Note: the PDK is modified. The flow below ran on ASAP7 with modified .lib files, in which the cells' delays, pin capacitances and power were randomly rescaled. The results are therefore not those of the original ASAP7. The other PDK files (.lef, .gds, wire RC) are unchanged.

### config.mk
export PLATFORM = asap7
export DESIGN_NAME = input_debounce_flat
export DESIGN_NICKNAME = d
export VERILOG_FILES = /design/src/rtl/input_debounce_if.sv /design/src/rtl/input_debounce.sv /design/src/flat_wrapper.sv
export SDC_FILE = /design/constraint.sdc
export NUM_CORES = 1
export LEC_CHECK = 0
export ABC_AREA = 1
export BUFFER_PORTS_ARGS = -buffer_cell BUFx2_ASAP7_75t_R
export CAP_MARGIN = 20
export CELL_PAD_IN_SITES_DETAIL_PLACEMENT = 1
export CELL_PAD_IN_SITES_GLOBAL_PLACEMENT = 1
export CORE_MARGIN = 1
export CORE_UTILIZATION = 50
export CORNER = TC
export DETAILED_ROUTE_END_ITERATION = 10
export GPL_TIMING_DRIVEN = 0
export PLACE_DENSITY = 0.82
export SLEW_MARGIN = 40
export SYNTH_ARGS = -nofsm -noshare
export SYNTH_HDL_FRONTEND = slang
export SYNTH_SLANG_ARGS = --single-unit
export TC_NLDM_LIB_FILES = /design/modified/asap7sc7p5t_AO_RVT_TT_nldm_211120.lib /design/modified/asap7sc7p5t_INVBUF_RVT_TT_nldm_220122.lib /design/modified/asap7sc7p5t_OA_RVT_TT_nldm_211120.lib /design/modified/asap7sc7p5t_SIMPLE_RVT_TT_nldm_211120.lib /design/modified/asap7sc7p5t_SEQ_RVT_TT_nldm_220123.lib
### constraint.sdc
# times in ps, capacitances in fF
create_clock -name clock -period 1020 [get_ports clock]
set_input_delay 51 -clock clock [delete_from_list [all_inputs] [get_ports clock]]
set_output_delay 51 -clock clock [all_outputs]
set_load 5 [all_outputs]
### src/rtl/input_debounce_if.sv
`default_nettype none
// ============================================================================
// Module      : input_debounce_if
// Description : Switch/button/request bundle between the board, the control
//               unit and the input_debounce block.
// Revision    : 1.0
// ============================================================================
interface input_debounce_if #(
    parameter int WIDTH     = 18,
    parameter int OUT_WIDTH = 18
);
    logic [WIDTH-1:0]     switch;
    logic                 escreveInput;
    logic                 btn;
    logic                 haltIn;
    logic [OUT_WIDTH-1:0] saida;
    logic                 valid;

    modport master (
        output switch,
        output escreveInput,
        output btn,
        input  haltIn,
        input  saida,
        input  valid
    );

    modport slave (
        input  switch,
        input  escreveInput,
        input  btn,
        output haltIn,
        output saida,
        output valid
    );
endinterface
`default_nettype wire

### src/rtl/input_debounce.sv
`default_nettype none
// ============================================================================
// Module      : input_debounce
// Description : Stalls the CPU on an input request, waits for a debounced
//               confirm press, captures and extends the switch word.
//               Define INPUT_SIGNEXT_EN for sign extension (default: zero).
// Revision    : 1.0
// ============================================================================
module input_debounce #(
    parameter int WIDTH           = 18,
    parameter int OUT_WIDTH       = 18,
    parameter int DEBOUNCE_CYCLES = 50000
) (
    input  wire logic       clock,
    input  wire logic       reset,
    input_debounce_if.slave bus
);
    localparam int c_cnt_w = $clog2(DEBOUNCE_CYCLES + 1);

    typedef enum logic [1:0] {
        ST_IDLE         = 2'd0,
        ST_WAIT_PRESS   = 2'd1,
        ST_WAIT_RELEASE = 2'd2
    } state_t;

    logic                 btn_meta_q, btn_s_q;
    logic [WIDTH-1:0]     sw_meta_q, sw_s_q;
    logic                 btn_db_q, btn_db_d;
    logic                 btn_db_dly_q;
    logic [c_cnt_w-1:0]   cnt_q, cnt_d;
    logic [c_cnt_w-1:0]   w_cnt_inc;
    state_t               state_q, state_d;
    logic [OUT_WIDTH-1:0] saida_q, saida_d;
    logic                 valid_q, valid_d;
    logic [OUT_WIDTH-1:0] w_ext;
    logic                 w_press;
    logic                 w_halt;

    always_ff @(posedge clock or posedge reset) begin
        if (reset) begin
            btn_meta_q   <= 1'b0;
            btn_s_q      <= 1'b0;
            sw_meta_q    <= '0;
            sw_s_q       <= '0;
            btn_db_q     <= 1'b0;
            btn_db_dly_q <= 1'b0;
            cnt_q        <= '0;
            state_q      <= ST_IDLE;
            saida_q      <= '0;
            valid_q      <= 1'b0;
        end else begin
            btn_meta_q   <= bus.btn;
            btn_s_q      <= btn_meta_q;
            sw_meta_q    <= bus.switch;
            sw_s_q       <= sw_meta_q;
            btn_db_q     <= btn_db_d;
            btn_db_dly_q <= btn_db_q;
            cnt_q        <= cnt_d;
            state_q      <= state_d;
            saida_q      <= saida_d;
            valid_q      <= valid_d;
        end
    end

    assign w_cnt_inc = cnt_q + 1'b1;

    // The accepted level only follows the synchronised button after it has
    // disagreed for DEBOUNCE_CYCLES consecutive cycles.
    always_comb begin
        btn_db_d = btn_db_q;
        cnt_d    = '0;
        if (btn_s_q != btn_db_q) begin
            if (w_cnt_inc == c_cnt_w'(DEBOUNCE_CYCLES)) begin
                btn_db_d = btn_s_q;
            end else begin
                cnt_d = w_cnt_inc;
            end
        end
    end

    assign w_press = btn_db_q & ~btn_db_dly_q;

    if (OUT_WIDTH > WIDTH) begin : g_ext
`ifdef INPUT_SIGNEXT_EN
        assign w_ext = {{(OUT_WIDTH-WIDTH){sw_s_q[WIDTH-1]}}, sw_s_q};
`else
        assign w_ext = {{(OUT_WIDTH-WIDTH){1'b0}}, sw_s_q};
`endif
    end else begin : g_noext
        assign w_ext = sw_s_q;
    end

    always_comb begin
        state_d = state_q;
        saida_d = saida_q;
        valid_d = 1'b0;
        w_halt  = 1'b0;
        case (state_q)
            ST_IDLE: begin
                w_halt = bus.escreveInput;
                if (bus.escreveInput) begin
                    state_d = ST_WAIT_PRESS;
                end
            end
            ST_WAIT_PRESS: begin
                w_halt = 1'b1;
                if (!bus.escreveInput) begin
                    state_d = ST_IDLE;
                end else if (w_press) begin
                    saida_d = w_ext;
                    valid_d = 1'b1;
                    state_d = ST_WAIT_RELEASE;
                end
            end
            ST_WAIT_RELEASE: begin
                // The strobe cycle releases the stall so the write can retire.
                w_halt = bus.escreveInput & ~valid_q;
                if (!btn_db_q) begin
                    state_d = ST_IDLE;
                end
            end
            default: begin
                state_d = ST_IDLE;
            end
        endcase
    end

    assign bus.haltIn = w_halt & ~reset;
    assign bus.saida  = saida_q;
    assign bus.valid  = valid_q;

endmodule
`default_nettype wire
### src/flat_wrapper.sv
// flat-port wrapper written by rule: the top's interface ports become plain ports
module input_debounce_flat 
#(
    parameter int WIDTH           = 18,
    parameter int OUT_WIDTH       = 18,
    parameter int DEBOUNCE_CYCLES = 50000
)
  (clock, reset, bus_switch, bus_escreveInput, bus_btn, bus_haltIn, bus_saida, bus_valid);
  input_debounce_if #(.WIDTH(WIDTH), .OUT_WIDTH(OUT_WIDTH)) bus_i ();
  input  wire logic clock;
  input  wire logic reset;
  input wire logic [$bits(bus_i.switch)-1:0] bus_switch;
  input wire logic [$bits(bus_i.escreveInput)-1:0] bus_escreveInput;
  input wire logic [$bits(bus_i.btn)-1:0] bus_btn;
  output wire logic [$bits(bus_i.haltIn)-1:0] bus_haltIn;
  output wire logic [$bits(bus_i.saida)-1:0] bus_saida;
  output wire logic [$bits(bus_i.valid)-1:0] bus_valid;
  assign bus_i.switch = bus_switch;
  assign bus_i.escreveInput = bus_escreveInput;
  assign bus_i.btn = bus_btn;
  assign bus_haltIn = bus_i.haltIn;
  assign bus_saida = bus_i.saida;
  assign bus_valid = bus_i.valid;
  input_debounce #(.WIDTH(WIDTH), .OUT_WIDTH(OUT_WIDTH), .DEBOUNCE_CYCLES(DEBOUNCE_CYCLES)) u_core (.clock(clock), .reset(reset), .bus(bus_i));
endmodule
### asap7_excerpts/config.mk
# Some lines of asap7/config.mk
# The design's config.mk overrides what is set with ?=.
export DONT_USE_CELLS          = *x1p*_ASAP7* *xp*_ASAP7*
export DONT_USE_CELLS          += SDF* ICG*
export IO_PLACER_H             ?= M4
export IO_PLACER_V             ?= M5
export PLACE_DENSITY ?= 0.60
export MIN_ROUTING_LAYER       ?= M2
export MIN_CLK_ROUTING_LAYER   ?= M4
export MAX_ROUTING_LAYER       ?= M7
### asap7_excerpts/tech.lef
# Some lines of asap7/lef/asap7_tech_1x_201209.lef
LAYER M2
  TYPE ROUTING ;
  DIRECTION HORIZONTAL ;
  WIDTH 0.018 ;
  PITCH 0.045 0.036 ;
END M2
LAYER M3
  TYPE ROUTING ;
  DIRECTION VERTICAL ;
  PITCH 0.036 ;
  WIDTH 0.018 ;
END M3
LAYER M4
  TYPE ROUTING ;
  DIRECTION HORIZONTAL ;
  PITCH 0.048 ;
  WIDTH 0.024 ;
END M4
LAYER M5
  TYPE ROUTING ;
  DIRECTION VERTICAL ;
  PITCH 0.048 ;
  WIDTH 0.024 ;
END M5
LAYER M6
  TYPE ROUTING ;
  DIRECTION HORIZONTAL ;
  PITCH 0.064 ;
  WIDTH 0.032 ;
END M6
LAYER M7
  TYPE ROUTING ;
  DIRECTION VERTICAL ;
  PITCH 0.064 ;
  WIDTH 0.032 ;
  TYPE ROUTING ;
  DIRECTION VERTICAL ;
END M7
# Some lines of asap7/lef/asap7sc7p5t_28_R_1x_220121a.lef
SITE asap7sc7p5t
  CLASS CORE ;
  SIZE 0.054 BY 0.270 ;
END asap7sc7p5t
### asap7_excerpts/setRC.tcl
# Some lines of asap7/setRC.tcl
# Resistance in kohm and capacitance in fF, per um of wire. Final timing uses extracted values instead.
set_layer_rc -layer M2 -resistance 4.62311E-02 -capacitance 1.84542E-01
set_layer_rc -layer M3 -resistance 3.63251E-02 -capacitance 1.53955E-01
set_layer_rc -layer M4 -resistance 2.03083E-02 -capacitance 1.89434E-01
set_layer_rc -layer M5 -resistance 1.93005E-02 -capacitance 1.71593E-01
set_layer_rc -layer M6 -resistance 1.18619E-02 -capacitance 1.76146E-01
set_layer_rc -layer M7 -resistance 1.25311E-02 -capacitance 1.47030E-01
set_wire_rc -signal -resistance 3.23151E-02 -capacitance 1.73323E-01
set_wire_rc -clock -resistance 5.13971E-02 -capacitance 1.44549E-01
### asap7_excerpts/modified/cells.lib
/* Modified .lib (not the original ASAP7 values) */
/* Excerpt of the modified library that the flow read. It holds, for a selection of cell families,
   the type with the most instances after synthesis (run 1). Some cells of the worst setup path
   after synthesis (run 1) are included. Some of that path's arcs have their delay table, with only
   the index points near the path's slews and loads. Where several tables fit an arc's edges, the
   slowest sets its delay; tables that set no delay on this path are left out. Further tables are
   examples, with their first few index points only. All files have the units and conditions of the
   first. Everything else is left out. */
/* /design/modified/asap7sc7p5t_AO_RVT_TT_nldm_211120.lib (modified) */
library (asap7sc7p5t_AO_RVT_TT_nldm_211120) {
  delay_model : table_lookup;
  capacitive_load_unit (1,ff);
  leakage_power_unit : "1pW";
  time_unit : "1ps";
  voltage_unit : "1V";
  input_threshold_pct_fall : 50;
  input_threshold_pct_rise : 50;
  nom_voltage : 0.7;
  output_threshold_pct_fall : 50;
  output_threshold_pct_rise : 50;
  slew_lower_threshold_pct_fall : 10;
  slew_lower_threshold_pct_rise : 10;
  slew_upper_threshold_pct_fall : 90;
  slew_upper_threshold_pct_rise : 90;
  lu_table_template (delay_template_7x7_x1) {
    variable_1 : input_net_transition;
    variable_2 : total_output_net_capacitance;
  }
  cell (AO21x2_ASAP7_75t_R) {
    area : 0.10206;
    leakage_power () {
      value : 235.326;
    }
    pin (Y) {
      direction : output;
      function : "(A1 * A2) + (B)";
      timing () {
        related_pin : "A1";
        timing_sense : positive_unate;
        timing_type : combinational;
        cell_rise (delay_template_7x7_x1) {
          index_1 ("5, 10");
          index_2 ("1.44, 2.88");
          values ( \
            "28.3979, 33.5216", \
            "30.0021, 35.1169" \
          );
        }
      }
    }
    pin (A1) {
      direction : input;
      capacitance : 0.584156;
    }
    pin (A2) {
      direction : input;
      capacitance : 0.60039;
    }
    pin (B) {
      direction : input;
      capacitance : 0.601068;
    }
  }
}
/* /design/modified/asap7sc7p5t_INVBUF_RVT_TT_nldm_220122.lib (modified) */
library (asap7sc7p5t_INVBUF_RVT_TT_nldm_211120) {
  lu_table_template (delay_template_7x7_x1) {
    variable_1 : input_net_transition;
    variable_2 : total_output_net_capacitance;
  }
  cell (BUFx12f_ASAP7_75t_R) {
    area : 0.26244;
    leakage_power () {
      value : 1383.34;
    }
    pin (Y) {
      direction : output;
      function : "A";
      timing () {
        related_pin : "A";
        timing_sense : positive_unate;
        timing_type : combinational;
        cell_rise (delay_template_7x7_x1) {
          index_1 ("5, 10, 20");
          index_2 ("5.76, 11.52, 23.04");
          values ( \
            "23.6905, 27.7293, 34.7442", \
            "26.4592, 30.4933, 37.5157", \
            "31.5026, 35.5175, 42.5448" \
          );
        }
      }
    }
    pin (A) {
      direction : input;
      capacitance : 2.01488;
    }
  }
  cell (INVx1_ASAP7_75t_R) {
    area : 0.04374;
    leakage_power () {
      value : 69.576;
    }
    pin (Y) {
      direction : output;
      function : "!A";
      timing () {
        related_pin : "A";
        timing_sense : negative_unate;
        timing_type : combinational;
        cell_fall (delay_template_7x7_x1) {
          index_1 ("5, 10, 20");
          index_2 ("11.52, 23.04, 46.08");
          values ( \
            "68.7081, 130.893, 255.562", \
            "71.4109, 133.702, 258.21", \
            "77.4863, 139.503, 264.035" \
          );
        }
      }
    }
    pin (A) {
      direction : input;
      capacitance : 0.750113;
    }
  }
}
/* /design/modified/asap7sc7p5t_OA_RVT_TT_nldm_211120.lib (modified) */
library (asap7sc7p5t_OA_RVT_TT_nldm_211120) {
  lu_table_template (delay_template_7x7_x1) {
    variable_1 : input_net_transition;
    variable_2 : total_output_net_capacitance;
  }
  cell (OA211x2_ASAP7_75t_R) {
    area : 0.11664;
    pin (Y) {
      direction : output;
      function : "(A1 * B * C) + (A2 * B * C)";
      timing () {
        related_pin : "C";
        timing_sense : positive_unate;
        timing_type : combinational;
        when : "(A1 * A2 * B)";
        cell_fall (delay_template_7x7_x1) {
          index_1 ("160, 320");
          index_2 ("1.44, 2.88, 5.76, 11.52");
          values ( \
            "107.259, 112.958, 121.762, 135.574", \
            "146.841, 153.622, 163.394, 178.234" \
          );
        }
      }
    }
    pin (A1) {
      direction : input;
      capacitance : 0.600353;
    }
    pin (A2) {
      direction : input;
      capacitance : 0.635797;
    }
    pin (B) {
      direction : input;
      capacitance : 0.484389;
    }
    pin (C) {
      direction : input;
      capacitance : 0.497478;
    }
  }
  cell (OAI21x1_ASAP7_75t_R) {
    area : 0.11664;
    leakage_power () {
      value : 189.115;
    }
    pin (Y) {
      direction : output;
      function : "(!A1 * !A2) + (!B)";
    }
    pin (A1) {
      direction : input;
      capacitance : 1.36825;
    }
    pin (A2) {
      direction : input;
      capacitance : 1.17157;
    }
    pin (B) {
      direction : input;
      capacitance : 1.53835;
    }
  }
}
/* /design/modified/asap7sc7p5t_SIMPLE_RVT_TT_nldm_211120.lib (modified) */
library (asap7sc7p5t_SIMPLE_RVT_TT_nldm_211120) {
  lu_table_template (delay_template_7x7_x1) {
    variable_1 : input_net_transition;
    variable_2 : total_output_net_capacitance;
  }
  power_lut_template (power_template_7x7_x1) {
    variable_1 : input_transition_time;
    variable_2 : total_output_net_capacitance;
  }
  cell (AND3x1_ASAP7_75t_R) {
    area : 0.08748;
    leakage_power () {
      value : 98.7448;
    }
    pin (Y) {
      direction : output;
      function : "(A * B * C)";
      timing () {
        related_pin : "A";
        timing_sense : positive_unate;
        timing_type : combinational;
        cell_rise (delay_template_7x7_x1) {
          index_1 ("5, 10, 20");
          index_2 ("0.72, 1.44");
          values ( \
            "33.2929, 39.0421", \
            "35.2625, 41.0836", \
            "39.619, 45.2727" \
          );
        }
      }
    }
    pin (A) {
      direction : input;
      capacitance : 0.566165;
    }
    pin (B) {
      direction : input;
      capacitance : 0.530894;
    }
    pin (C) {
      direction : input;
      capacitance : 0.530198;
    }
  }
  cell (NAND2x1_ASAP7_75t_R) {
    area : 0.08748;
    leakage_power () {
      value : 171.523;
    }
    pin (Y) {
      direction : output;
      function : "(!A) + (!B)";
      timing () {
        related_pin : "A";
        timing_sense : negative_unate;
        timing_type : combinational;
        cell_rise (delay_template_7x7_x1) {
          index_1 ("5, 10");
          index_2 ("0.72, 1.44, 2.88");
          values ( \
            "9.6507, 12.4074, 17.7842", \
            "11.246, 14.0932, 19.4521" \
          );
        }
      }
      internal_power () {
        related_pin : "B";
        rise_power (power_template_7x7_x1) {
          index_1 ("5, 10, 20");
          index_2 ("0.72, 1.44, 2.88");
          values ( \
            "0.199712, 0.207656, 0.214091", \
            "0.191855, 0.198079, 0.205279", \
            "0.184083, 0.188819, 0.195993" \
          );
        }
      }
    }
    pin (A) {
      direction : input;
      capacitance : 0.802048;
    }
    pin (B) {
      direction : input;
      capacitance : 0.802168;
    }
  }
  cell (NOR2x1_ASAP7_75t_R) {
    area : 0.08748;
    leakage_power () {
      value : 105.861;
    }
    pin (Y) {
      direction : output;
      function : "(!A * !B)";
      timing () {
        related_pin : "A";
        timing_sense : negative_unate;
        timing_type : combinational;
        cell_rise (delay_template_7x7_x1) {
          index_1 ("5, 10, 20");
          index_2 ("0.72, 1.44");
          values ( \
            "11.3003, 14.7164", \
            "13.1311, 16.5741", \
            "16.0377, 19.869" \
          );
        }
      }
      internal_power () {
        related_pin : "B";
        rise_power (power_template_7x7_x1) {
          index_1 ("5, 10");
          index_2 ("0.72, 1.44");
          values ( \
            "0.152814, 0.155809", \
            "0.14797, 0.152578" \
          );
        }
      }
    }
    pin (A) {
      direction : input;
      capacitance : 1.05143;
    }
    pin (B) {
      direction : input;
      capacitance : 1.06804;
    }
  }
  cell (OR2x2_ASAP7_75t_R) {
    area : 0.08748;
    leakage_power () {
      value : 270.335;
    }
    pin (Y) {
      direction : output;
      function : "(A) + (B)";
      timing () {
        related_pin : "A";
        timing_sense : positive_unate;
        timing_type : combinational;
        cell_rise (delay_template_7x7_x1) {
          index_1 ("5, 10, 20");
          index_2 ("1.44, 2.88, 5.76");
          values ( \
            "28.9697, 34.2521, 43.7016", \
            "31.7319, 37.0393, 46.4932", \
            "37.0044, 42.2432, 51.6933" \
          );
        }
      }
    }
    pin (A) {
      direction : input;
      capacitance : 0.57259;
    }
    pin (B) {
      direction : input;
      capacitance : 0.588463;
    }
  }
  cell (TIEHIx1_ASAP7_75t_R) {
    area : 0.04374;
    leakage_power () {
      value : 0.868065;
    }
    pin (H) {
      direction : output;
      function : "1";
    }
  }
  cell (XOR2x2_ASAP7_75t_R) {
    area : 0.16038;
    leakage_power () {
      value : 265.617;
    }
    pin (Y) {
      direction : output;
      function : "(A * !B) + (!A * B)";
      timing () {
        related_pin : "A";
        timing_sense : positive_unate;
        timing_type : combinational;
        when : "!B";
        cell_rise (delay_template_7x7_x1) {
          index_1 ("5, 10, 20");
          index_2 ("1.44, 2.88");
          values ( \
            "27.1009, 31.697", \
            "28.5201, 33.1131", \
            "31.1516, 35.7232" \
          );
        }
      }
    }
    pin (A) {
      direction : input;
      capacitance : 0.79192;
    }
    pin (B) {
      direction : input;
      capacitance : 0.835947;
    }
  }
}
/* /design/modified/asap7sc7p5t_SEQ_RVT_TT_nldm_220123.lib (modified) */
library (asap7sc7p5t_SEQ_RVT_TT_nldm_220123) {
  lu_table_template (delay_template_7x7) {
    variable_1 : input_net_transition;
    variable_2 : total_output_net_capacitance;
  }
  power_lut_template (passive_power_template_7x1) {
    variable_1 : input_transition_time;
  }
  cell (DFFASRHQNx1_ASAP7_75t_R) {
    area : 0.37908;
    leakage_power () {
      value : 357.808;
    }
    pin (QN) {
      direction : output;
      function : "IQN";
      timing () {
        related_pin : "CLK";
        timing_sense : non_unate;
        timing_type : rising_edge;
        cell_rise (delay_template_7x7) {
          index_1 ("5, 10");
          index_2 ("0.72, 1.44, 2.88");
          values ( \
            "84.6219, 93.1798, 107.253", \
            "87.4677, 96.0227, 110.105" \
          );
        }
      }
    }
    pin (CLK) {
      direction : input;
      capacitance : 0.45827;
      internal_power () {
        when : "(!D * !RESETN * !SETN * !QN)";
        rise_power (passive_power_template_7x1) {
          index_1 ("5, 10");
          values ( \
            "0.293715, 0.290519" \
          );
        }
      }
    }
    pin (D) {
      direction : input;
      capacitance : 0.556062;
    }
    pin (RESETN) {
      direction : input;
      capacitance : 0.732392;
    }
    pin (SETN) {
      direction : input;
      capacitance : 1.06866;
    }
    ff (IQN,IQNN) {
      clear : "!SETN";
      clocked_on : "CLK";
      next_state : "!D";
      preset : "!RESETN";
    }
  }
}
Results with the modified .lib:
======== Word-level counts from Yosys, hierarchy flattened ========
Cells that the tools add are included.
word-level totals
  word-level logic and storage cells ...... 39
  register bits ........................... 77
  bits of input ports ..................... 22
cells by class
  reduce and logical (&&, ||, !) cells .... 4
  equality and inequality tests ........... 7
  add/sub/neg operators ................... 1
  bitwise logic cells ..................... 6
  muxes and demuxes ....................... 11
operators with widths
  operator                                                                 number
  16-bit 2-to-1 mux                                                        2
  16-bit by 1-bit adder with 16-bit output, second input constant          1
  16-bit == test, second input constant                                    1
  2-bit 2-to-1 mux                                                         4
  2-bit one-hot mux with 3 select lines                                    1
  3-bit AND reduction                                                      2
  2-bit inequality test, second input constant                             2
  1-bit AND                                                                3
  1-bit 2-to-1 mux                                                         3
  3-bit by 2-bit inequality test with 1-bit output, second input constant  1
  1-bit inverter                                                           3
  1-bit one-hot mux with 3 select lines                                    1
  2-bit by 1-bit == test with 1-bit output, second input constant          1
  2-bit == test, second input constant                                     1
  2-bit zero test                                                          1
  2-bit AND reduction                                                      1
  1-bit inequality test                                                    1

======== Logic depth before layout (Yosys ltp) ========
Gate-level depths: netlist (run 1).
  depth in word-level cells ............... 5
  mapped depth ............................ 11
  depth with buffers taken out ............ 11

======== Worst setup path before layout (run 1) ========
Ideal clock, no wire load.
  path kind ............................... input to output
  from .................................... input reset
  to ...................................... output bus_haltIn
  buffers on the path ..................... 0
  cell stages on the path ................. 2
  required time ........................... 969.0 ps
  data arrival time ....................... 602.9 ps
  path slack .............................. 366.1 ps
  cells stage by stage .................... INVx1 -> OA211x2
on the way
  cells in the longest elaborated chain, start to end .. 2
ends and longest elaborated chain
  item                RTL line               text
  start: declaration  flat_wrapper.sv:11     input wire logic reset;
  1-bit inverter      input_debounce.sv:128  assign bus.haltIn = w_halt & ~reset;
  1-bit AND           input_debounce.sv:128
  end: declaration    flat_wrapper.sv:15     output wire logic [$bits(bus_i.haltIn)-1:0] bus_haltIn;
No other way between the ends.

======== Worst setup path in the final report (run 1) ========
Ends and elaborated chain as after synthesis.

======== Cells and area after synthesis (run 1), for the excerpt's cell types ========
instances and area
  cell              number  total area (µm²)
  DFFASRHQNx1       77      29.189
  INVx1             57      2.493
  NOR2x1            42      3.674
  NAND2x1           41      3.587
  AO21x2            11      1.123
  AND3x1            5       0.437
  XOR2x2            3       0.481
  OAI21x1           2       0.233
  BUFx12f           1       0.262
  OA211x2           1       0.117
  OR2x2             1       0.087
  TIEHIx1           1       0.044
  other types (18)  51      6.401
  total             293     48.129

======== Slew, load and delay along the worst setup path after synthesis (run 1) ========
Ideal clock, no wire load.
launch
  path kind ............................... input to output
  input arrival ........................... 51.0 ps
arcs
  cell     timing arc  edges         input slew (ps)  fanout  output load (fF)  arc delay (ps)  output arrival (ps)
  INVx1    A -> Y      rise -> fall  0.0              78      56.69             310.4           361.4
  OA211x2  C -> Y      fall -> fall  631.8            1       5.00              241.4           602.9
at the end point
  data arrival time ....................... 602.9 ps
  required time ........................... 969.0 ps
  path slack .............................. 366.1 ps

Results with the modified .lib:
==> results.ini, run 1 <==
[sta]
max_freq_mhz=2070
post-route-worst-setup-slack_ps=537
hold_viol=0
timing.setup.tns_ps=0
final_critical_period_ps=483
tightestPinTransition_ps=92.3
finalSetupViolations=0
slew_headroom_pct=71.2
final.setup_skew_ps=14.1
share_of_the_clock_period_used_by_the_worst_path_pct=47.3
maxSlewViolCount=0
rsz0062_at_grt=false

[synthesis]
yosys.cell_count.top_type=DFFASRHQNx1_ASAP7_75t_R
syn-cell-area_um2=48.1
synth_cells=293
synth_top_cells_by_area=DFFASRHQNx1_ASAP7_75t_R (61%), NOR2x1_ASAP7_75t_R (7.6%), NAND2x1_ASAP7_75t_R (7.5%), INVx1_ASAP7_75t_R (5.2%), NAND3x1_ASAP7_75t_R (3.7%)
synthesis.area_per_instance_um2=0.164
ys_async_sr_fraction_pct=100
post_synth_num_cell_types=30
synth-main-ff-cell=DFFASRHQNx1_ASAP7_75t_R
ys_ff_latch=77
yosysTopAreaCellShare_pct=60.6
synth_seq_area_share_pct=60.6
ys_warn_count=1
synth_top_cells_by_count=DFFASRHQNx1_ASAP7_75t_R (77), INVx1_ASAP7_75t_R (57), NOR2x1_ASAP7_75t_R (42)
cell_type_contributing_the_most_total_cell_area_after_synthesis=DFFASRHQNx1_ASAP7_75t_R

[floorplanning]
die_w_um=11.8
number_of_cell_rows=36
die_ht_um=11.8
starting_density_of_the_core_pct=50.7
die_area_um2=140
ios=42
core_area_um2=95.0

[clock_network]
cts_tree=done
worst_skew_pair.late_latency_ps=112
cts_inserted_buffers=9
clk_pin_slew_ps=66
ctsLongestPathBuffers=2
cts_htree_levels=3
clock_sinks=77
post_cts.resized_instances=0
ctsRootBufferMaster=BUFx2_ASAP7_75t_R

[detailed_routing]
drc=0
routedWlPerCell_um=1.78
vias_per_cell=5.46
final_antenna_net_count=0
wirelength_mm=1.02
drt-initial-drc-count=77
first_pass_iters=3
via_count=3112

[finish]
postLayoutCoreUtil_pct=67.2
antenna-diode-count=0
layout-area-overhead-vs-synth_pct=32.7
layout-drive-gt1-share_pct=33.5
final_net_count=515
layout.filler_cells=733

[global_route]
grt_pass1_vias=3271
grt_max_degree=25
global_route.overflow_total=0
gr-usage-all-layers_pct=9.53
grt_first_pass_wirelength_mm=1.63

[critical_path]
cp.arrival_ps=432
crit_path_start_kind=input pin
reg2regPathDepth=10
criticalPathCategory=input pin to output port
worstPathMaxFanout=24
r2r_slack_ps=565
crit_path_end_kind=output port
cp_data_required_time_ps=969

[pwr]
power_mw=0.129
power.share.combinational_pct=10.1
max-vdd-ir-drop_uv=794
power.clock.fraction_pct=36.2
switching_share_pct=34.4
share_seq_of_total_power_pct=53.7
net_switching_power_figure_mw=0.0442
power_density_nw_per_um2=2010
cellInternalPower_mw=0.0843
static-leakage-power_nw=64.3

[min_path]
whs_path_depth=4
hold_path.class=input pin to flop

[job]
max_cap_viol_count=0

[placement]
post-place-ws_ps=593
dp.final_hpwl_um=600
finalWeightedCongestion=0.517
io_port_bufs=41

[run_status]
status=completed

final cells by class:
cell class / count / area [um2] / share of cell area (%)
tap: 72 / 2.10 / 3.29
tie: 77 / 3.37 / 5.28
sequential: 77 / 29.2 / 45.7
buffer: 4 / 0.612 / 0.959
clock inverter: 7 / 0.612 / 0.959
inverter: 61 / 2.90 / 4.54
multi-input combinational: 150 / 15.4 / 24.2
timing repair buffer: 113 / 8.98 / 14.1
clock buffer: 9 / 0.656 / 1.03
worst max-delay path: stages:
cell	delay [ps]
BUFx2_ASAP7_75t_R	21
BUFx2_ASAP7_75t_R	27
BUFx2_ASAP7_75t_R	27
BUFx2_ASAP7_75t_R	35
INVx4_ASAP7_75t_R	17
BUFx16f_ASAP7_75t_R	43
BUFx16f_ASAP7_75t_R	49
BUFx16f_ASAP7_75t_R	49
OA211x2_ASAP7_75t_R	55
BUFx2_ASAP7_75t_R	45
layout by cell type, fill, tap and decap left out:
master and n:
AND2x2_ASAP7_75t_R 3, AND2x4_ASAP7_75t_R 1, AND2x6_ASAP7_75t_R 1, AND3x1_ASAP7_75t_R 5, AO21x1_ASAP7_75t_R 11, AO21x2_ASAP7_75t_R 11
AOI21x1_ASAP7_75t_R 7, BUFx12f_ASAP7_75t_R 1, BUFx16f_ASAP7_75t_R 3, BUFx2_ASAP7_75t_R 119, BUFx3_ASAP7_75t_R 1, BUFx4f_ASAP7_75t_R 1
BUFx6f_ASAP7_75t_R 1, DFFASRHQNx1_ASAP7_75t_R 77, INVx1_ASAP7_75t_R 56, INVx2_ASAP7_75t_R 2, INVx3_ASAP7_75t_R 3, INVx4_ASAP7_75t_R 3
INVx5_ASAP7_75t_R 2, INVx6_ASAP7_75t_R 1, INVx8_ASAP7_75t_R 1, NAND2x1_ASAP7_75t_R 41, NAND2x2_ASAP7_75t_R 4, NAND3x1_ASAP7_75t_R 11
NOR2x1_ASAP7_75t_R 42, NOR2x2_ASAP7_75t_R 3, NOR3x1_ASAP7_75t_R 1, NOR3x2_ASAP7_75t_R 1, OA211x2_ASAP7_75t_R 1, OAI21x1_ASAP7_75t_R 2
OR2x2_ASAP7_75t_R 1, OR3x1_ASAP7_75t_R 1, TIEHIx1_ASAP7_75t_R 77, XOR2x2_ASAP7_75t_R 3
power by group through the flow:
stage / Sequential (mW) / Combinational (mW) / Clock, mW
2_1_floorplan: 0.0714 / 0.00531 / 0
3_3_place_gp: 0.0716 / 0.00721 / 0
3_5_place_dp: 0.0713 / 0.00847 / 0
4_1_cts: 0.0689 / 0.0120 / 0.0466
5_1_grt: 0.0692 / 0.0138 / 0.0497
6_report: 0.0690 / 0.0130 / 0.0466
through the flow:
step                hold slack, ps  std cells  area (um2)
detailed placement            59.5        485        57.5
floorplan                     33.9        369        51.5
global route                  1.01        570        63.8
finish                        9.08        570        63.8
global placement              59.4        482        56.5
CTS                           2.63        563        63.3
logic make-up (layout without fill, tap and decap cells):
logic type,Yosys count,count (layout),synth area share (%)
xor+xnor,3,3,1.00
simple gates,115,115,24.3
other cells,1,77,0.0909
buf+inv,65,194,7.21
compound gates,32,32,6.76
flops,77,77,60.6
metal layers:
layer	vias up	wire (um)	global-route usage, %
M1	1190	-	-
M2	1751	316	18.1
M3	134	598	22.8
M4	37	68	2.88
M5	0	32	2.44
M6	0	0	0
M7	-	0	0
timing repair:
action	in CTS	in global routing
setup buffers	0	0
endpoints found under the hold margin	54	13
hold buffers	62	7
path summary, 6_finish.rpt:
kind	endpoint	start
max	bus_haltIn	reset
min	u_core.btn_meta_q	bus_btn
max reg2reg	u_core.btn_db_q	u_core.cnt_q[2]
min reg2reg	u_core.sw_s_q[4]	u_core.sw_meta_q[4]
max in group asynchronous	u_core.state_q[0]	reset
min in group asynchronous	u_core.sw_meta_q[0]	reset
state kept, by name (all words and copies together), names as in the netlist:
signal / cells
u_core.btn_db_q: 1
u_core.btn_db_dly_q: 1
u_core.bus.valid: 1
u_core.btn_s_q: 1
u_core.state_q: 2
u_core.bus.saida: 18
u_core.btn_meta_q: 1
u_core.sw_meta_q: 18
u_core.cnt_q: 16
u_core.sw_s_q: 18
Note: power is estimated with default switching activity, not from simulation.
==> run 2: changes to the inputs <==
--- a/config.mk
+++ b/config.mk
@@ -5,17 +5,17 @@
 export SDC_FILE = /design/constraint.sdc
 export NUM_CORES = 1
 export LEC_CHECK = 0
-export ABC_AREA = 1
+export ABC_AREA = 0
 export BUFFER_PORTS_ARGS = -buffer_cell BUFx2_ASAP7_75t_R
 export CAP_MARGIN = 20
 export CELL_PAD_IN_SITES_DETAIL_PLACEMENT = 1
 export CELL_PAD_IN_SITES_GLOBAL_PLACEMENT = 1
 export CORE_MARGIN = 1
-export CORE_UTILIZATION = 50
+export CORE_UTILIZATION = 48
 export CORNER = TC
 export DETAILED_ROUTE_END_ITERATION = 10
 export GPL_TIMING_DRIVEN = 0
-export PLACE_DENSITY = 0.82
+export PLACE_DENSITY = 0.79
 export SLEW_MARGIN = 40
 export SYNTH_ARGS = -nofsm -noshare
 export SYNTH_HDL_FRONTEND = slang
==> constraint.sdc (replaced) <==
# times in ps, capacitances in fF
create_clock -name clock -period 490 [get_ports clock]
set_input_delay 24.5 -clock clock [delete_from_list [all_inputs] [get_ports clock]]
set_output_delay 24.5 -clock clock [all_outputs]
set_load 5 [all_outputs]
Results with the modified .lib:
==> run 2 against run 1 <==
Net effect:
- the run now ends with negative setup slack unresolved
- combinational power up 130%
- total power up 100%
- largest cell class unchanged
- synthesized cell count down 21%
- worst hold slack better by 8.2 ps
- sequential power up 110%
- sequential cell count unchanged
- die area down 6.4%
- clock skew down 3.7 ps
==> results.ini, run 2 <==
[critical_path]
slowest_delay_ps=125
worst_path_dominant_cell_family=simple AND/OR/NAND/NOR gates
worstPathMaxFanout=6
crit_path_end_kind=flop
critPathSlowestCell=DFFASRHQNx1_ASAP7_75t_R
cp.arrival_ps=610
critical_path.cell_chain=OR4x1 > BUFx6f > OR3x1 > XOR2x2 > AO211x2 > OA21x2 > AND3x2
criticalPathCategory=flop to flop
cp.buffers_inverters=1
crit_path_start_kind=flop
cp_data_required_time_ps=563

[finish]
final_common_cell=BUFx2_ASAP7_75t_R
most_used_cells_in_the_layout_excluding_fill_and_tap_cells=BUFx2_ASAP7_75t_R (138), DFFASRHQNx1_ASAP7_75t_R (77), TIEHIx1_ASAP7_75t_R (77)
final_cell_count_no_fill=532
stdcell_area_um2=60.4
layout-area-overhead-vs-synth_pct=41.6
postLayoutCoreUtil_pct=70.0
antenna-diode-count=0
final_net_count=484
layout-drive-gt1-share_pct=45.7

[clock_network]
ctsLongestPathBuffers=2
cts_inserted_buffers=9
worst_skew_pair.late_latency_ps=105
ctsRootBufferMaster=BUFx2_ASAP7_75t_R
clock_sinks=77
clk_pin_slew_ps=62
cts_htree_levels=3
cts_tree=done

[synthesis]
cell_type_contributing_the_most_total_cell_area_after_synthesis=DFFASRHQNx1_ASAP7_75t_R
synthesis.area_per_instance_um2=0.184
yosysTopAreaCellShare_pct=68.4
synth_cells=232
synth-main-ff-cell=DFFASRHQNx1_ASAP7_75t_R
yosys.cell_count.top_type=DFFASRHQNx1_ASAP7_75t_R
syn-cell-area_um2=42.7
synth_seq_area_share_pct=68.4
synth_top_cells_by_area=DFFASRHQNx1_ASAP7_75t_R (68%), OA21x2_ASAP7_75t_R (5.3%), NAND2x1_ASAP7_75t_R (4.7%), INVx1_ASAP7_75t_R (4.4%), XOR2x2_ASAP7_75t_R (2.3%)
ys_ff_latch=77
ys_async_sr_fraction_pct=100
post_synth_num_cell_types=29
ys_warn_count=1
synth_top_cells_by_count=DFFASRHQNx1_ASAP7_75t_R (77), INVx1_ASAP7_75t_R (43), NAND2x1_ASAP7_75t_R (23)

[sta]
post-route-worst-setup-slack_ps=-46.7
tightestPinTransition_ps=127
slew_headroom_pct=60.4
final_critical_period_ps=537
final.setup_skew_ps=10.4
share_of_the_clock_period_used_by_the_worst_path_pct=110
maxSlewViolCount=0
rsz0062_at_grt=true
finalSetupViolations=7
hold_viol=0
max_freq_mhz=1860

[placement]
dp.final_hpwl_um=480
place_area_um2=51.9
numPlacedInstances=420
finalWeightedCongestion=0.506
post-place-ws_ps=-64.7
io_port_bufs=41

[floorplanning]
die_area_um2=131
ios=42
number_of_cell_rows=34
core_area_um2=86.3
die_w_um=11.4
die_ht_um=11.4
starting_density_of_the_core_pct=49.5

[detailed_routing]
first_pass_iters=3
via_count=3063
vias_per_cell=5.76
drt-initial-drc-count=43
drc=0
final_antenna_net_count=0
wirelength_mm=1.07
routedWlPerCell_um=2.02

[job]
max_cap_viol_count=0

[pwr]
max-vdd-ir-drop_uv=1580
static-leakage-power_nw=65.0
power_density_nw_per_um2=4250
power_mw=0.257

[min_path]
hold_path.class=input pin to flop

[global_route]
gr-usage-all-layers_pct=10.2
grt_pass1_vias=3028
grt_max_degree=25
grt_first_pass_wirelength_mm=1.66
global_route.overflow_total=0

[run_status]
status=finished with violations
violations=negative setup slack

-- run 2: cell count changes in the layout (fill, tap and decap cells not counted), sizes merged, moves of 5 or more --
cell	previous run	this run
NOR2	45	3
AND2	5	10
OR3	1	7
INV	68	45
AOI21	7	1
OR4	0	7
NAND3	11	0
OA21	0	22
BUF	126	163
AO21	22	2
NAND2	45	23
-- run 2: per-stage QoR --
stage	hold WS [ps]	setup TNS [ps]
after floorplan	7.38	-225
after global placement	32.8	-387
after detailed placement	33.0	-405
after CTS	14.7	-235
after global routing	8.65	-359
final	17.2	-275
-- run 2: final timing paths --
path / from / end / slack, ps / cells after the start
max: u_core.cnt_q[3] / u_core.cnt_q[9] / -47 / 7
min in group asynchronous: reset / u_core.cnt_q[15] / 28 / 6
max in group asynchronous: reset / u_core.state_q[1] / 320 / 8
max reg2reg: u_core.cnt_q[3] / u_core.cnt_q[9] / -47 / 7
min: bus_btn / u_core.btn_meta_q / 17 / 5
min reg2reg: u_core.sw_meta_q[3] / u_core.sw_s_q[3] / 74 / 1
-- run 2: kinds of logic after synthesis --
kind of cell           synth area share, %
other                                0.102
AND/OR/NAND/NOR                       14.3
AO/OA/AOI/OAI                         8.13
flip-flops                            68.4
XOR/XNOR                              2.63
buffers and inverters                 6.42
-- run 2: tightest hold or removal path: stages --
cell and delay, ps:
BUFx2_ASAP7_75t_R 24, BUFx2_ASAP7_75t_R 29, BUFx2_ASAP7_75t_R 28, BUFx2_ASAP7_75t_R 28, BUFx2_ASAP7_75t_R 29
-- run 2: timing repair --
item,4_1_cts,5_1_grt
setup buffers,13,4
endpoints found under the hold margin,55,0
hold buffers,82,0
pin swaps,6,9
endpoints found under the setup margin,7,7
gates resized for setup,2,0
-- run 2: area by class of cell --
| cell class | instances | area [um2] |
|---|---|---|
| Buffer | 9 | 0.948 |
| Timing Repair Buffer | 143 | 11.3 |
| Fill cell | 653 | 25.8 |
| Clock buffer | 11 | 0.846 |
| Multi-Input combinational cell | 102 | 10.7 |
| Tie cell | 77 | 3.37 |
| Clock inverter | 2 | 0.131 |
| Inverter | 43 | 1.95 |
| Sequential cell | 77 | 29.2 |
| Tap cell | 68 | 1.98 |
-- run 2: power by group --
group          internal (mW)  leakage, nW  switching [mW]
logic                 0.0136         48.1          0.0162
registers              0.141         15.4         0.00236
clock network         0.0231         1.56          0.0607
-- run 2: per-layer routing --
layer / global-route usage [%] / wire (um) / vias to the layer above
M6: 0 / 0 / 0
M4: 2.55 / 91 / 35
M2: 20.6 / 340 / 1713
M1: - / - / 1099
M5: 3.64 / 35 / 0
M7: 0 / 0 / -
M3: 23.0 / 605 / 216
==> run 3: changes to the inputs <==
--- a/config.mk
+++ b/config.mk
@@ -14,7 +14,6 @@
 export CORE_UTILIZATION = 48
 export CORNER = TC
 export DETAILED_ROUTE_END_ITERATION = 10
-export GPL_TIMING_DRIVEN = 0
 export PLACE_DENSITY = 0.79
 export SLEW_MARGIN = 40
 export SYNTH_ARGS = -nofsm -noshare
Results with the modified .lib:
==> run 3 against run 2 <==
Net effect:
- the run still ends with negative setup slack unresolved
- largest power group unchanged
- worst hold slack worse by 6.5 ps
- clock skew up 0.91 ps
- worst setup slack better by 24 ps
- via count down 2.6%
- global-route usage down 1.3 points
==> results.ini, run 3 (synthesis gave the netlist of run 2 again) <==
[clock_network]
ctsRootBufferMaster=BUFx2_ASAP7_75t_R
cts_inserted_buffers=9
cts_tree=done
cts_htree_levels=3
ctsLongestPathBuffers=2
clock_sinks=77
worst_skew_pair.late_latency_ps=107
clk_pin_slew_ps=67

[sta]
maxSlewViolCount=0
final_critical_period_ps=513
rsz0062_at_grt=true
share_of_the_clock_period_used_by_the_worst_path_pct=105
hold_viol=0
timing.setup.tns_ps=-143
fin_hold_ws_ps=10.8
final.setup_skew_ps=11.3
tightestPinTransition_ps=95.5
finalSetupViolations=7
slew_headroom_pct=70.2
max_freq_mhz=1950
post-route-worst-setup-slack_ps=-22.7

[placement]
finalWeightedCongestion=0.497
place_area_um2=52.1
dp.final_hpwl_um=469
io_port_bufs=41

[pwr]
net_switching_power_figure_mw=0.0860
max-vdd-ir-drop_uv=1780
power.clock.fraction_pct=40.7
cellInternalPower_mw=0.206
power_mw=0.292
static-leakage-power_nw=66.8
power.share.combinational_pct=10.2
power_density_nw_per_um2=4770
switching_share_pct=29.5
share_seq_of_total_power_pct=49.1

[global_route]
grt_pass1_vias=2852
grtUsagem4_pct=2.46
grt_max_degree=78
gr-usage-all-layers_pct=8.88
grt.busiest_layer=M3
global_route.overflow_total=0
m2_usage_pct=17.8
grt_first_pass_wirelength_mm=1.45
grt_util_m3_pct=19.3

[finish]
most_used_cells_in_the_layout_excluding_fill_and_tap_cells=BUFx2_ASAP7_75t_R (131), DFFASRHQNx1_ASAP7_75t_R (77), TIEHIx1_ASAP7_75t_R (77)
stdcell_area_um2=61.2
antenna-diode-count=0
layout-drive-gt1-share_pct=46.3
final_net_count=486
layout.filler_cells=675
final_common_cell=BUFx2_ASAP7_75t_R
multi_input_area_um2=10.8
layout-area-overhead-vs-synth_pct=43.5
register_area_um2=29.2

[floorplanning]
die_area_um2=131
ios=42
number_of_cell_rows=34
core_area_um2=86.3
starting_density_of_the_core_pct=49.5
die_w_um=11.4
die_ht_um=11.4

[critical_path]
slowest_delay_ps=122
worst_path_dominant_cell_family=simple AND/OR/NAND/NOR gates
crit_path_end_kind=flop
reg2regPathDepth=7
critPathSlowestCell=DFFASRHQNx1_ASAP7_75t_R
crit_path_start=u_core.cnt_q[3]
cp_data_required_time_ps=567
worstPathMaxFanout=4
r2r-start=u_core.cnt_q[3]
critical_path.endpoint=u_core.btn_db_q
r2r_slack_ps=-23
crit_top_cell=OA21x2_ASAP7_75t_R
critical_path.cell_chain=OR4x2 > BUFx3 > OR2x2 > OA21x2 > OR5x1 > OA21x2 > AOI21x1
path_depth=7
cp.arrival_ps=590
criticalPathCategory=flop to flop
cp.buffers_inverters=1
rr_endpoint=u_core.btn_db_q
crit_path_start_kind=flop

[min_path]
hold_path.class=input pin to flop

[detailed_routing]
drc=0
via_count=2983
first_pass_iters=4
routedWlPerCell_um=1.76
wirelength_um=946
vias_per_cell=5.55
drt-initial-drc-count=78
final_antenna_net_count=0

[run_status]
status=finished with violations
violations=negative setup slack

[job]
max_cap_viol_count=0

## run 3: changes by cell type in the layout (fill, tap and decap cells not counted)
cell,previous run,this run
INVx6_ASAP7_75t_R,1,0
BUFx4f_ASAP7_75t_R,1,2
INVx3_ASAP7_75t_R,1,2
BUFx3_ASAP7_75t_R,17,27
BUFx16f_ASAP7_75t_R,1,4
BUFx2_ASAP7_75t_R,138,131
BUFx6f_ASAP7_75t_R,4,2
INVx5_ASAP7_75t_R,0,1
BUFx12f_ASAP7_75t_R,2,0
OR4x2_ASAP7_75t_R,1,2
## run 3: worst min-delay path by stage
stage,startpoint,endpoint,slack (ps),cells after the start
final,bus_escreveInput,u_core.state_q[0],11,4
after global routing,bus_escreveInput,u_core.state_q[0],2,4
after CTS,bus_switch[5],u_core.sw_meta_q[5],9,5
after detailed placement,bus_switch[16],u_core.sw_meta_q[16],33,1
after global placement,bus_switch[6],u_core.sw_meta_q[6],33,1
after floorplan,bus_btn,u_core.btn_meta_q,7,0
## run 3: power by group through the flow
stage / Sequential [mW] / Clock, mW / Combinational, mW
finish: 0.143 / 0.119 / 0.0298
detailed placement: 0.148 / 0 / 0.0163
CTS: 0.143 / 0.118 / 0.0269
floorplan: 0.149 / 0 / 0.0107
global route: 0.143 / 0.125 / 0.0315
global placement: 0.148 / 0 / 0.0161
## run 3: final cells by class
class	instances	share of cell area, %
sequential	77	47.7
tap	68	3.24
timing repair buffer	153	19.9
inverter	43	3.12
tie	77	5.50
clock inverter	3	0.381
multi-input combinational	103	17.7
clock buffer	13	2.50
## run 3: repair_timing
item                       in CTS  in global routing
setup endpoints to repair       7                  7
gates cloned                    1                  0
hold endpoints to repair       98                 13
setup buffers                   5                  3
hold buffers                   80                  1
pin swaps                       7                  6
gates resized for setup         1                  0
## run 3: worst reg2reg max path, stage delays in order, from the launching register on
cell                     delay [ps]
DFFASRHQNx1_ASAP7_75t_R         122
OR4x2_ASAP7_75t_R                90
BUFx3_ASAP7_75t_R                45
OR2x2_ASAP7_75t_R                45
OA21x2_ASAP7_75t_R               37
OR5x1_ASAP7_75t_R                87
OA21x2_ASAP7_75t_R               44
AOI21x1_ASAP7_75t_R              18
## run 3: per-layer routing
layer  part of all wire, %  wire length (um)  up-vias
M4                     7.7                73       35
M7                       0                 0        -
M3                      56               527      180
M6                       0                 0        0
M5                     4.0                38        0
M2                      32               307     1659
M1                       -                 -     1109
## run 3: metrics by stage
stage               cells  setup WS, ps  util (%)
floorplan             308         -35.1         -
global placement      429         -27.3      60.4
detailed placement    429         -39.3      60.4
CTS                   531         -17.3      69.8
global route          537         -29.2      71.0
finish                537         -22.7      71.0
